[config.mk]
export PLATFORM = asap7
export DESIGN_NAME = hidden_spike_arbiter
export DESIGN_NICKNAME = d
export VERILOG_FILES = /design/src/rtl/hidden_spike_arbiter.sv
export SDC_FILE = /design/constraint.sdc
export NUM_CORES = 1
export LEC_CHECK = 0
export ABC_AREA = 1
export BUFFER_PORTS_ARGS = -buffer_cell BUFx2_ASAP7_75t_R
export CAP_MARGIN = 40
export CORE_MARGIN = 1.2
export CORE_UTILIZATION = 40
export CORNER = BC
export DETAILED_ROUTE_END_ITERATION = 7
export GPL_TIMING_DRIVEN = 1
export PLACE_DENSITY = 0.61
export REMOVE_ABC_BUFFERS = 1
export SLEW_MARGIN = 20
export SYNTH_ARGS = -nofsm -noshare
export SYNTH_HDL_FRONTEND = slang
export SYNTH_SLANG_ARGS = --single-unit
export TNS_END_PERCENT = 1
[constraint.sdc]
# times in ps, capacitances in fF
create_clock -name clk -period 440 [get_ports clk]
set_input_delay 22 -clock clk [delete_from_list [all_inputs] [get_ports clk]]
set_output_delay 22 -clock clk [all_outputs]
set_load 5 [all_outputs]
[src/rtl/hidden_spike_arbiter.sv]
// Round-robin address-event arbiter from the hidden layer to the output layer.
// Grants sticky neuron requests with a one-cycle ack and queues addresses in a small FWFT FIFO.
module hidden_spike_arbiter #(
    parameter int unsigned N_NEURONS  = 16,
    parameter int unsigned IDX_W      = 4,
    parameter int unsigned ADDR_W     = 8,
    parameter int unsigned ADDR_BASE  = 0,
    parameter int unsigned FIFO_DEPTH = 4,
    localparam int unsigned PTR_W     = $clog2(FIFO_DEPTH),
    localparam int unsigned CNT_W     = PTR_W + 1
) (
    input  logic                 clk,
    input  logic                 resetn,
    input  logic [N_NEURONS-1:0] req_in,
    output logic [N_NEURONS-1:0] ack_out,
    input  logic                 out_ready,
    output logic                 out_spike,
    output logic [ADDR_W-1:0]    out_addr,
    output logic [CNT_W-1:0]     fifo_count,
    output logic [15:0]          event_count
);

    typedef enum logic [0:0] {StIdle, StAck} state_e;

    state_e            state_q;
    logic [IDX_W-1:0]  rr_ptr_q;
    logic [IDX_W-1:0]  winner;
    logic              found;
    logic [IDX_W:0]    scan_idx;
    logic              grant;
    logic              pop;
    logic [ADDR_W-1:0] push_addr;

    logic [ADDR_W-1:0] mem_q [FIFO_DEPTH];
    logic [PTR_W-1:0]  wr_ptr_q;
    logic [PTR_W-1:0]  rd_ptr_q;

    // First requester at or above rr_ptr, wrapping modulo N_NEURONS.
    always_comb begin
        winner   = '0;
        found    = 1'b0;
        scan_idx = '0;
        for (int i = 0; i < int'(N_NEURONS); i++) begin
            scan_idx = {1'b0, rr_ptr_q} + (IDX_W+1)'(i);
            if (scan_idx >= (IDX_W+1)'(N_NEURONS)) begin
                scan_idx = scan_idx - (IDX_W+1)'(N_NEURONS);
            end
            if (!found && req_in[scan_idx[IDX_W-1:0]]) begin
                found  = 1'b1;
                winner = scan_idx[IDX_W-1:0];
            end
        end
    end

    assign grant     = (state_q == StIdle) && found && (fifo_count < CNT_W'(FIFO_DEPTH));
    assign pop       = out_spike && out_ready;
    assign push_addr = ADDR_W'(ADDR_BASE + 32'(winner));

    always_ff @(posedge clk or negedge resetn) begin
        if (!resetn) begin
            state_q     <= StIdle;
            ack_out     <= '0;
            rr_ptr_q    <= '0;
            event_count <= '0;
        end else begin
            case (state_q)
                StIdle: begin
                    if (grant) begin
                        ack_out  <= N_NEURONS'(1) << winner;
                        rr_ptr_q <= (winner == IDX_W'(N_NEURONS - 1)) ? '0 : winner + 1'b1;
                        if (event_count != 16'hFFFF) begin
                            event_count <= event_count + 16'd1;
                        end
                        state_q  <= StAck;
                    end
                end
                StAck: begin
                    ack_out <= '0;
                    state_q <= StIdle;
                end
                default: begin
                    ack_out <= '0;
                    state_q <= StIdle;
                end
            endcase
        end
    end

    always_ff @(posedge clk) begin
        if (grant) begin
            mem_q[wr_ptr_q] <= push_addr;
        end
    end

    always_ff @(posedge clk or negedge resetn) begin
        if (!resetn) begin
            wr_ptr_q   <= '0;
            rd_ptr_q   <= '0;
            fifo_count <= '0;
        end else begin
            if (grant) begin
                wr_ptr_q <= wr_ptr_q + 1'b1;
            end
            if (pop) begin
                rd_ptr_q <= rd_ptr_q + 1'b1;
            end
            case ({grant, pop})
                2'b10:   fifo_count <= fifo_count + 1'b1;
                2'b01:   fifo_count <= fifo_count - 1'b1;
                default: fifo_count <= fifo_count;
            endcase
        end
    end

    // Storage is not reset, so the head is masked while the queue is empty.
    assign out_spike = (fifo_count != '0);
    assign out_addr  = out_spike ? mem_q[rd_ptr_q] : '0;

endmodule

Word-level counts from Yosys, hierarchy flattened
Memory sizes are Yosys's and may differ from the RTL's.
Index checks and enable logic that the tools add are counted.
- muxes and demuxes: 88
- multipliers: 0
- equal/unequal tests: 5
- magnitude comparators: 33
- divide/modulo/power cells: 0
- add/sub/neg operators: 37
- bitwise logic cells: 1
- shift operators: 1
- reductions and logical operators: 37
- operator list (cell ; count):
    4-bit 2-to-1 mux ; 33
    4-bit by 5-bit < comparator with 1-bit output, second input constant ; 16
    5-bit >= comparator, second input constant ; 15
    1-bit binary-select mux with 4-bit select ; 16
    4-bit by 1-bit subtractor with 4-bit output, second input constant ; 16
    4-bit by 4-bit adder with 5-bit output, second input constant ; 8
    1-bit 2-to-1 mux ; 34
    16-bit case mux with 2 select lines ; 1
    4-bit by 3-bit adder with 5-bit output, second input constant ; 4
    1-bit logical AND ; 18
    16-bit by 1-bit adder with 16-bit output, second input constant ; 1
    16-bit 2-to-1 mux ; 1
    16-bit inequality test, second input constant ; 1
    1-bit by 4-bit << shifter with 16-bit output, first input constant ; 1
    1-bit zero test ; 15
    4-bit by 2-bit adder with 5-bit output, second input constant ; 2
    8-bit 2-to-1 mux ; 1
    3-bit case mux with 2 select lines ; 1
    4-bit by 1-bit adder with 5-bit output, second input constant ; 1
    4-bit by 5-bit >= comparator with 1-bit output, second input constant ; 1
    2-bit by 1-bit adder with 2-bit output, second input constant ; 2
    4-bit by 1-bit adder with 4-bit output, second input constant ; 1
    4-bit == test, second input constant ; 1
    3-bit by 1-bit adder with 3-bit output, second input constant ; 1
    other kinds (11) ; 11
- ROM bits: 0
- output and inout bits: 44
- RAM bits: 16
- register bits: 44
- memories: 1
- input bits: 19
- latch bits: 0
- word-level logic and storage cells: 210
- memory list (memory ; depth ; width ; read ports ; clocked after memory_dff ; wr ports ; RTL line ; text):
    mem_q ; 4 ; 4 ; 1 ; 0 ; 1 ; 34 ; logic [ADDR_W-1:0] mem_q [FIFO_DEPTH];

Longest topological paths before layout
Gate-level depths: netlist of the first run.
- depth in word-level cells: 54
- gate-level depth with buffers: 25
- gate-level depth less buffers: 24

Worst setup path after synthesis of the first run
No wires, ideal clock.
- path kind: register to register
- from: register rr_ptr_q[0]
- to: register event_count[9]
- library setup time: 14.7 ps
- cell stages (with the launch flop): 21
- path slack: 21.5 ps
- data arrival time: 403.8 ps
- period minus slack after synthesis: 418.5 ps
- path through: DFFASRHQNx1 INVx3 BUFx4f NAND2x1 AOI21x1 OAI21x1 AOI21x1 NOR2x2 NAND3x2 NOR3x2 NAND3x2 NOR3x2 NAND3x2 NOR3x2 NAND3x2 OAI21x1 NOR2x2 NAND2x2 INVx3 NAND2x1 XOR2x2
- word-level cells in the longest chain between the ends: 53
- elaborated cells between the ends (all ways): 144
- classes of those cells: add/sub (31); order compare (16); mux (64); reduce/logical (33)
- RTL lines (element ; RTL line ; text):
    start, declared ; 26 ; logic [IDX_W-1:0] rr_ptr_q;
    start signal, assigned ; 70 ; rr_ptr_q <= (winner == IDX_W'(N_NEURONS - 1)) ? '0 : winner + 1'b1;
    parallel branches: the longest is 49 deep, another holds 4-bit by 1-bit adder with 5-bit output ; n/a ;
    1-bit 2-to-1 mux (*) ; 48 ; if (!found && req_in[scan_idx[IDX_W-1:0]]) begin
    1-bit logical AND (*) (2 in series) ; 55 ; assign grant = (state_q == StIdle) && found && (fifo_count < CNT_W'(FIFO_DEPTH));
    3-bit AND reduction (no source line) (*) ; n/a ;
    end signal, assigned ; 72 ; event_count <= event_count + 16'd1;
    end, declared ; 20 ; output logic [15:0] event_count
Mark *: on every way between the ends. The select of a mux whose other input is x is not followed.
A chain may end at the register's enable or synchronous reset.

Worst setup path in the final report of the first run
- from: register rr_ptr_q[0]
- to: register rr_ptr_q[2]
- word-level cells in the longest chain between the ends: 53
- elaborated cells between the ends (all ways): 163
- classes of those cells: add/sub (32); order compare (16); eq/ne (1); mux (81); reduce/logical (33)
- RTL lines (element):
    parallel branches: the longest is 53 deep, another holds 4-bit by 1-bit adder with 5-bit output
Several ways; the timed one is not identified. The select of a mux whose other input is x is not followed.

==> qor.csv, run 1 <==
metric;value;unit
antenna viol nets, final;0;
Final Cycle Share;98.4;%
Inst Count DP;868;
violated checks;hold timing;
vias post-DR;5945;
Via density;6.41;
Max Cap Viol;0;
Synth top cells by count;INVx1 (95), NAND2x1 (85), NOR2x1 (78);
CORE AREA;200;sq um
Worst Reg2Reg Path Length in Cells;20;
Crit path arrival time;467;ps
largest net degree at the start of global routing;45;
Detail Placement HPWL;1.41;mm
ys flop type;DFFASRHQNx1;
Root Driver;BUFx4;
Synth Cell Area;82.1;sq um
Slew HR;49.7;%
proportion of layout cells with a drive suffix above 1;30.1;%
wire length per cell;1.87;microns
Clock Tree Buf Depth;2;
Final Non-Filler Cells;928;
drt initial violations;111;
Clock Skew;2.90;ps
Clock transition at path regs;17;ps
CP Capture Type;flip-flop;
post-route minimum period;433;ps
Finished Core Util;48.2;%
Die X;16.7;microns
Stages on worst setup path;20;
Initial DRT Pass Iterations;4;
Die Y;16.7;microns
Routed WL;1.74;mm
TritonCTS buffer count;9;
Synth area leader;DFFASRHQNx1;
Max Fclk;2310;MHz
Yosys reg bits;60;
Top Ports;63;
total grt overflow;0;
DRC viols;0;
max incr delay on CP;47;ps
port bufs;58;
first-pass GRT wire length;2.76;mm
Hold WC Path Type;in2async;
Post-Syn Area per Cell;0.123;sq um
H-tree depth;3;
post-synth top area share;20.3;%
Final setup viols;0;
CP required;474;ps
RSZ-0062 raised after global routing;yes;
die area;280;sq um
top-count cell post-synth;INVx1;
row count;52;
WP buf/inv;3;
Area Growth Syn to Fin;17.6;%
Cells after Synth;668;
vias in the first global route;5553;
antenna fix cells;0;
CTS tree;done;
Final Max Slew Viols;0;
critical-path cell list;BUFx10 > BUFx3 > XOR2x1 > NAND2x1 > AOI21x1 > OAI21x1 > NAND2x1 > NOR3x1 > NAND3x2 > NOR3x2 > NAND3x2 > NOR3x2 > NAND3x2 > NOR2x2 > NAND3x1 > NAND3x1 > NOR2x2 > BUFx3 > XOR2x1 > AO21x1;
Hold WS;-1.26;ps
routability congestion estimate;0.593;
Crit Path Category;reg2reg;
sequential element share of the synthesized area;26.0;%
endpoints failing hold;3;
latest clock arrival within the worst-skew pair;47;ps
Starting Density;41.0;%
worst-path fanout max;11;
Slowest-stage cell, CP;DFFASRHQNx1;
ys async rst share;73.3;%
worst slew pin tran;161;ps
CTS sink cnt;60;
Yosys warning count;1;
Synth cell types;47;
total track usage;7.53;%
Setup crit start kind;flip-flop;
Final #Nets;838;
crit-path leading delay family;simple AND/OR/NAND/NOR gates;
top cells by area, synth;DFFASRHQNx1 (20%), NAND2x1 (9.1%), NOR2x1 (8.3%), OAI21x1 (7.8%), AOI21x1 (6.5%);
cell mode on critical path;NAND3x2;
outcome;finished, violations left;
[registers in the layout (all words and copies together) (netlist names)]
| signal | count |
|---|---|
| ack_out | 16 |
| event_count | 16 |
| fifo_count | 3 |
| mem_q | 16 |
| rd_ptr_q | 2 |
| rr_ptr_q | 4 |
| state_q | 1 |
| wr_ptr_q | 2 |
[layout make-up]
cell class,instances,area [sq um]
clock buffer,12,1.46
clock inverter,4,0.365
fill,1066,104
inverter,105,4.96
multi-input combinational,478,53.3
sequential,60,21.3
tap,104,3.03
tie,48,2.10
timing repair buffer,117,9.87
[repair_timing]
item	CTS	global route
gates cloned	0	3
endpoints found under the hold margin	0	0
endpoints found under the setup margin	43	50
setup buffers	5	36
hold buffers	0	0
gates resized for setup	5	9
pin swaps	2	15
[metrics by stage]
stage	TNS, ps	instance area (sq um)	worst slack, ps
floorplan	-6014	81.3	-126
global placement	-53.6	90.2	-6.94
detailed placement	-205	90.2	-11.0
CTS	0	92.6	0.774
global route	-73.2	96.5	-7.25
finish	0	96.5	7.19
[final timing paths]
kind	end	slack, ps	from
worst max-delay path	rr_ptr_q[2]	7	rr_ptr_q[0]
worst min-delay path	rd_ptr_q[1]	-1	resetn
worst max register to register	rr_ptr_q[2]	7	rr_ptr_q[0]
worst min register to register	event_count[2]	39	event_count[2]
max in group asynchronous	rr_ptr_q[0]	403	resetn
min in group clk	rd_ptr_q[0]	8	out_ready
[placed cells by master (no fill, tap or decap), drive strengths merged, types with 15 or more instances in the layout]
master | Yosys | layout
AND2 | 23 | 23
OAI21 | 55 | 55
OAI22 | 15 | 15
DFFASRHQN | 44 | 44
NAND2 | 92 | 92
AOI21 | 46 | 46
XOR2 | 24 | 25
AND3 | 22 | 22
OA21 | 15 | 15
DFFHQN | 16 | 16
NOR2 | 87 | 88
AO21 | 53 | 53
TIEHI | 1 | 44
INV | 105 | 109
BUF | 25 | 129
[logic make-up (layout without fill, tap and decap cells)]
family	Yosys count	in the layout	synth area share, %
simple gates	257	258	33.0
compound gates	193	193	26.4
buf+inv	130	238	9.33
flops	60	60	26.0
xor+xnor	26	27	5.17
other cells	2	48	0.107
[metal layers]
| layer | GRT usage, % | vias to the layer above | wire length [microns] | share of wire, % |
|---|---|---|---|---|
| M1 | - | 2393 | - | - |
| M2 | 16.8 | 3287 | 672 | 39 |
| M3 | 16.4 | 218 | 941 | 54 |
| M4 | 1.52 | 47 | 88 | 5.1 |
| M5 | 1.52 | 0 | 34 | 2.0 |
| M6 | 0 | 0 | 0 | 0 |
| M7 | 0 | - | 0 | 0 |
Power of run 1 is left out: the tool's default activity adds up to more than one toggle a clock period on the data nets, which glitch-free logic cannot reach.
==> inputs of run 2 (changes only) <==
BUFFER_PORTS_ARGS = -buffer_cell BUFx4_ASAP7_75t_R   (was -buffer_cell BUFx2_ASAP7_75t_R)
HOLD_SLACK_MARGIN = 10.0   (was unset)
==> run 2 against run 1 <==
  * Clock-buffer cell count up 1
  * Via count down 0.20%
  * Final cell count up 0.75%
  * The flow now finishes without violations
  * Global-route usage about the same
  * Clock skew up 0.38 ps
  * Non-clock buffer count up 9
  * First-iteration DRC count down 4.5%
  * Flip-flop and latch count unchanged
  * Hold slack better by 16 ps
  * Register-to-register slack worse by 2 ps
  * Design area up 3.0%
==> qor.csv, run 2 (synthesis gave the netlist of run 1 again) <==
metric;value;unit;change
row count;52;;unchanged
Area Growth Syn to Fin;21.1;%;
Die Y;16.7;microns;unchanged
port bufs;58;;unchanged
WHS Endpoint;rd_ptr_q[0];;
Clock transition at path regs;16;ps;about the same
Slew HR;53.3;%;+3.6 points
RSZ-0062 raised after global routing;yes;;
proportion of layout cells with a drive suffix above 1;31.8;%;+1.7 points
latest clock arrival within the worst-skew pair;46;ps;about the same
Starting Density;41.0;%;unchanged
total track usage;7.52;%;-0.011 points
Setup crit start kind;flip-flop;;
setup TNS;0;ps;unchanged
most common cell after layout, fill and taps aside;INVx1;;
Final #Nets;845;;+0.84%
H-tree depth;3;;unchanged
area occupied by multi-input gates;53.4;sq um;+0.19%
post-route minimum period;435;ps;+2.40 ps
routability congestion estimate;0.609;;+2.6%
Top Ports;63;;unchanged
Clock Tree Buf Depth;2;;unchanged
filler instances;1066;;unchanged
Die X;16.7;microns;unchanged
CP required;470;ps;-4 ps
Final WS setup;4.80;ps;-2.40 ps
flop2flop setup slack;5;ps;-2 ps
endpoints failing hold;0;;-3
drt initial violations;106;;-4.5%
CORE AREA;200;sq um;unchanged
Final Non-Filler Cells;935;;+0.75%
worst reg2reg endpoint;ack_out[8];;
Storage cell area;21.3;sq um;unchanged
most frequent cells in the layout;INVx1 (92), NAND2x1 (81), NOR2x1 (76);;
Routed WL;1.70;mm;-2.2%
Final Max Slew Viols;0;;unchanged
Final setup viols;0;;unchanged
Initial DRT Pass Iterations;4;;unchanged
Crit Path Category;reg2reg;;
wire length per cell;1.82;microns;-3.0%
hold path start;out_ready;;
Hold WC Path Type;in2reg;;
antenna fix cells;0;;unchanged
CTS tree;done;;
vias in the first global route;5691;;+2.5%
antenna viol nets, final;0;;unchanged
DRC viols;0;;unchanged
largest net degree at the start of global routing;45;;unchanged
TritonCTS buffer count;9;;unchanged
die area;280;sq um;unchanged
first-pass GRT wire length;2.76;mm;about the same
Max Fclk;2300;MHz;-0.55%
hold path cells;4;;
Crit path arrival time;466;ps;about the same
Worst Reg2Reg Path Length in Cells;20;;unchanged
Max Cap Viol;0;;unchanged
worst-path fanout max;15;;+4
Clock Skew;3.28;ps;+0.381 ps
total grt overflow;0;;unchanged
CTS sink cnt;60;;unchanged
vias post-DR;5933;;-0.20%
Root Driver;BUFx4;;
Inst Count DP;872;;+0.46%
worst slew pin tran;150;ps;-11.6 ps
Setup WS pre-CTS;-14.1;ps;-3.15 ps
CP Capture Type;flip-flop;;
Via density;6.35;;-0.95%
RR Startpoint;rr_ptr_q[0];;
outcome;finished, final reports clean;;
biggest regs;ack_out x16, event_count x16, mem_q x16;;
Detail Placement HPWL;1.40;mm;-0.67%
Final Cycle Share;98.9;%;+0.54 points
run 2: cell count changes in the layout (fill, tap and decap cells not counted), moves of 2 or more:
cell,delta
BUFx4,+57
BUFx2,-55
BUFx6f,+4
BUFx3,+3
NAND2x1,-3
NAND2x2,+3
NOR2x1,-3
NOR2x2,+2
run 2: metrics by stage:
step	hold WS, ps	util [%]	area [sq um]
detailed placement	38.7	46.1	92.3
global route	13.4	49.6	99.4
finish	14.9	49.6	99.4
CTS	12.9	47.4	94.8
floorplan	5.10	-	81.3
global placement	39.1	46.1	92.3
run 2: per-layer routing:
layer  global-route usage [%]  share of wire (%)  up-vias  wire length [microns]
M5                       1.88                2.6        0                     44
M7                          0                  0        -                      0
M1                          -                  -     2410                      -
M2                       16.5                 38     3261                    651
M6                          0                  0        0                      0
M4                       1.92                5.8       52                     98
M3                       16.0                 53      210                    903
run 2: cell type report:
| type | count | area share, % |
|---|---|---|
| multi-input combinational | 476 | 53.8 |
| sequential | 60 | 21.5 |
| timing repair buffer | 126 | 12.7 |
| inverter | 105 | 5.18 |
| tap | 104 | 3.05 |
| tie | 48 | 2.11 |
| clock buffer | 13 | 1.42 |
| clock inverter | 3 | 0.235 |
run 2: repair_timing:
item | in CTS | in global routing
pin swaps | 1 | 24
setup buffers | 6 | 38
gates cloned | 0 | 1
hold buffers | 2 | 0
endpoints found under the hold margin | 44 | 0
setup endpoints to repair | 45 | 48
gates resized for setup | 5 | 19
run 2: how the worst max path moves through the flow:
stage / from / slack [ps] / end
finish: rr_ptr_q[0] / 5 / ack_out[8]
global route: rr_ptr_q[0] / -13 / rr_ptr_q[3]
CTS: rr_ptr_q[0] / -4 / rr_ptr_q[3]
detailed placement: rr_ptr_q[0] / -14 / wr_ptr_q[1]
global placement: rr_ptr_q[1] / -9 / rr_ptr_q[1]
floorplan: rr_ptr_q[0] / -126 / wr_ptr_q[1]
run 2: critical path, cell delays in order (launching register included):
cell	delay [ps]
DFFASRHQNx1	43
BUFx10	23
XOR2x2	34
BUFx6f	19
NAND2x1	11
AOI21x1	14
OAI21x1	12
NAND2x1	17
NOR3x1	21
NAND3x2	23
NOR3x2	20
NAND3x2	21
NOR3x2	16
NAND3x2	22
NOR2x2	15
NAND3x1	17
OAI21x1	16
NOR2x2	21
AND2x4	21
NAND2x2	8
OAI22x1	9
Power of run 2 is left out for the same reason.
==> inputs of run 3 (changes only) <==
CORE_UTILIZATION = 55   (was 40)
PLACE_DENSITY = 0.78   (was 0.61)
==> run 3 against run 2 <==
  * Sequential share of layout area fell by 0.11 points
  * Clock skew barely moved
  * Die area fell by 24%
  * Final cell count fell by 0.86%
  * Critical endpoint is now fifo_count[0]
  * Largest cell class unchanged
==> qor.csv, run 3 (synthesis gave the netlist of run 1 again) <==
metric;value;unit;change
outcome;finished, final reports clean;;
biggest regs;ack_out x16, event_count x16, mem_q x16;;
Setup WS pre-CTS;-6.12;ps;+7.99 ps
Hold WC Path Type;in2reg;;
Die X;14.6;microns;-13%
Clock Skew;3.27;ps;-0.0154 ps
Max Fclk;2320;MHz;+0.91%
Routed WL;1.71;mm;+0.53%
most common cell after layout, fill and taps aside;INVx1;;
routability congestion estimate;0.582;;-4.3%
antenna fix cells;0;;unchanged
worst reg2reg endpoint;fifo_count[0];;
M3 Use GR;19.8;%;+3.8 points
Final Max Slew Viols;0;;unchanged
die area;214;sq um;-24%
M4 usage;2.20;%;+0.28 points
vias in the first global route;5656;;-0.62%
setup TNS;0;ps;unchanged
antenna viol nets, final;0;;unchanged
Root Driver;BUFx4;;
DRT M2 WL;617;microns;-5.2%
flop2flop setup slack;9;ps;+4 ps
Final #Nets;853;;+0.95%
Area Growth Syn to Fin;21.7;%;
M3 WL;897;microns;-0.66%
Final setup viols;0;;unchanged
Clock Tree Buf Depth;2;;unchanged
Worst Reg2Reg Path Length in Cells;20;;unchanged
Clock transition at path regs;16;ps;about the same
RSZ-0062 raised after global routing;yes;;
latest clock arrival within the worst-skew pair;45;ps;about the same
Top Ports;63;;unchanged
WHS Endpoint;rd_ptr_q[0];;
port bufs;58;;unchanged
Setup crit start kind;flip-flop;;
H-tree depth;3;;unchanged
Crit Path Category;reg2reg;;
post-route minimum period;431;ps;-3.93 ps
M2 global-route usage;21.1;%;+4.6 points
CTS tree;done;;
Starting Density;56.8;%;+16 points
most frequent cells in the layout;INVx1 (93), NAND2x1 (83), NOR2x1 (72);;
total track usage;9.36;%;+1.8 points
GRT Max-Usage Layer;M2;;
largest net degree at the start of global routing;45;;unchanged
row count;44;;-15%
hold path start;out_ready;;
first-pass GRT wire length;2.62;mm;-5.1%
Post-DP Area;91.5;sq um;-0.85%
CTS sink cnt;60;;unchanged
CP Capture Type;flip-flop;;
total grt overflow;0;;unchanged
RR Startpoint;rr_ptr_q[0];;
final instance area;99.9;sq um;+0.53%
Final Cycle Share;98.0;%;-0.89 points
vias post-DR;6227;;+5.0%
endpoints failing hold;0;;unchanged
Detail Placement HPWL;1.35;mm;-3.9%
worst slew pin tran;160;ps;+10.7 ps
drt initial violations;160;;+51%
CORE AREA;144;sq um;-28%
Via density;6.72;;+5.9%
Slew HR;49.9;%;-3.3 points
DR WL M4;154;microns;+57%
Max Cap Viol;0;;unchanged
Crit path arrival time;464;ps;-2 ps
CP required;472;ps;+2 ps
DRC viols;0;;unchanged
Final WS setup;8.73;ps;+3.93 ps
TritonCTS buffer count;9;;unchanged
wire length per cell;1.84;microns;+1.4%
hold path cells;4;;unchanged
Initial DRT Pass Iterations;3;;-1
proportion of layout cells with a drive suffix above 1;32.2;%;+0.41 points
worst-path fanout max;16;;+1
Die Y;14.6;microns;-13%
[run 3: cell types whose count changed in the layout (fill, tap and decap cells not counted), sizes merged]
| cell | change |
|---|---|
| NOR2 | +1 |
| XOR2 | +1 |
| BUF | +7 |
| CKINVDC | -1 |
[run 3: per-layer routing]
| layer | vias to the layer above | part of all wire, % |
|---|---|---|
| M1 | 2423 | - |
| M7 | - | 0 |
| M4 | 45 | 9.0 |
| M5 | 0 | 2.2 |
| M3 | 332 | 53 |
| M2 | 3427 | 36 |
| M6 | 0 | 0 |
[run 3: area by class of cell]
| cell class | instances | area [sq um] |
|---|---|---|
| clock buffer | 14 | 1.53 |
| multi-input combinational | 478 | 53.8 |
| clock inverter | 2 | 0.117 |
| tie | 48 | 2.10 |
| sequential | 60 | 21.3 |
| inverter | 105 | 5.03 |
| timing repair buffer | 132 | 13.4 |
| tap | 88 | 2.57 |
| fill | 769 | 44.5 |
[run 3: how the worst max path moves through the flow]
stage / to / depth (start not counted) / from / slack, ps
2_1_floorplan: wr_ptr_q[1] / 18 / rr_ptr_q[0] / -126
6_report: fifo_count[0] / 20 / rr_ptr_q[0] / 9
3_3_place_gp: rr_ptr_q[1] / 22 / rr_ptr_q[1] / 0.5
3_5_place_dp: wr_ptr_q[1] / 19 / rr_ptr_q[0] / -6
5_1_grt: event_count[9] / 20 / rr_ptr_q[0] / -7
4_1_cts: rr_ptr_q[1] / 22 / rr_ptr_q[1] / -3
[run 3: repair_timing]
| action | in CTS | in global routing |
|---|---|---|
| endpoints found under the setup margin | 13 | 49 |
| gates cloned | 0 | 4 |
| hold endpoints to repair | 44 | 0 |
| pin swaps | 4 | 23 |
| setup buffers | 0 | 52 |
| hold buffers | 2 | 0 |
| resized for setup | 4 | 29 |
[run 3: stage by stage]
step / hold slack [ps] / utilization (%) / std cells
2_1_floorplan: 5.10 / - / 689
3_3_place_gp: 37.9 / 63.4 / 853
3_5_place_dp: 38.4 / 63.4 / 853
4_1_cts: 14.6 / 64.7 / 871
5_1_grt: 13.9 / 69.2 / 927
6_report: 15.7 / 69.2 / 927
[run 3: critical path, cell delays in order, from the launching register on]
cell         delay (ps)
DFFASRHQNx1          43
BUFx10               24
INVx11               13
NAND2x1              14
AOI21x1              17
OAI21x1              12
AOI21x1              21
NOR2x2               19
NAND3x2              21
NOR3x2               19
NAND3x2              16
NOR3x2               13
NAND3x2              22
NOR3x2               18
NAND3x2              17
OAI21x1              19
NOR2x2               22
BUFx6f               18
AND2x2               16
NOR2x1               12
XOR2x2               26
Power of run 3 is left out for the same reason.
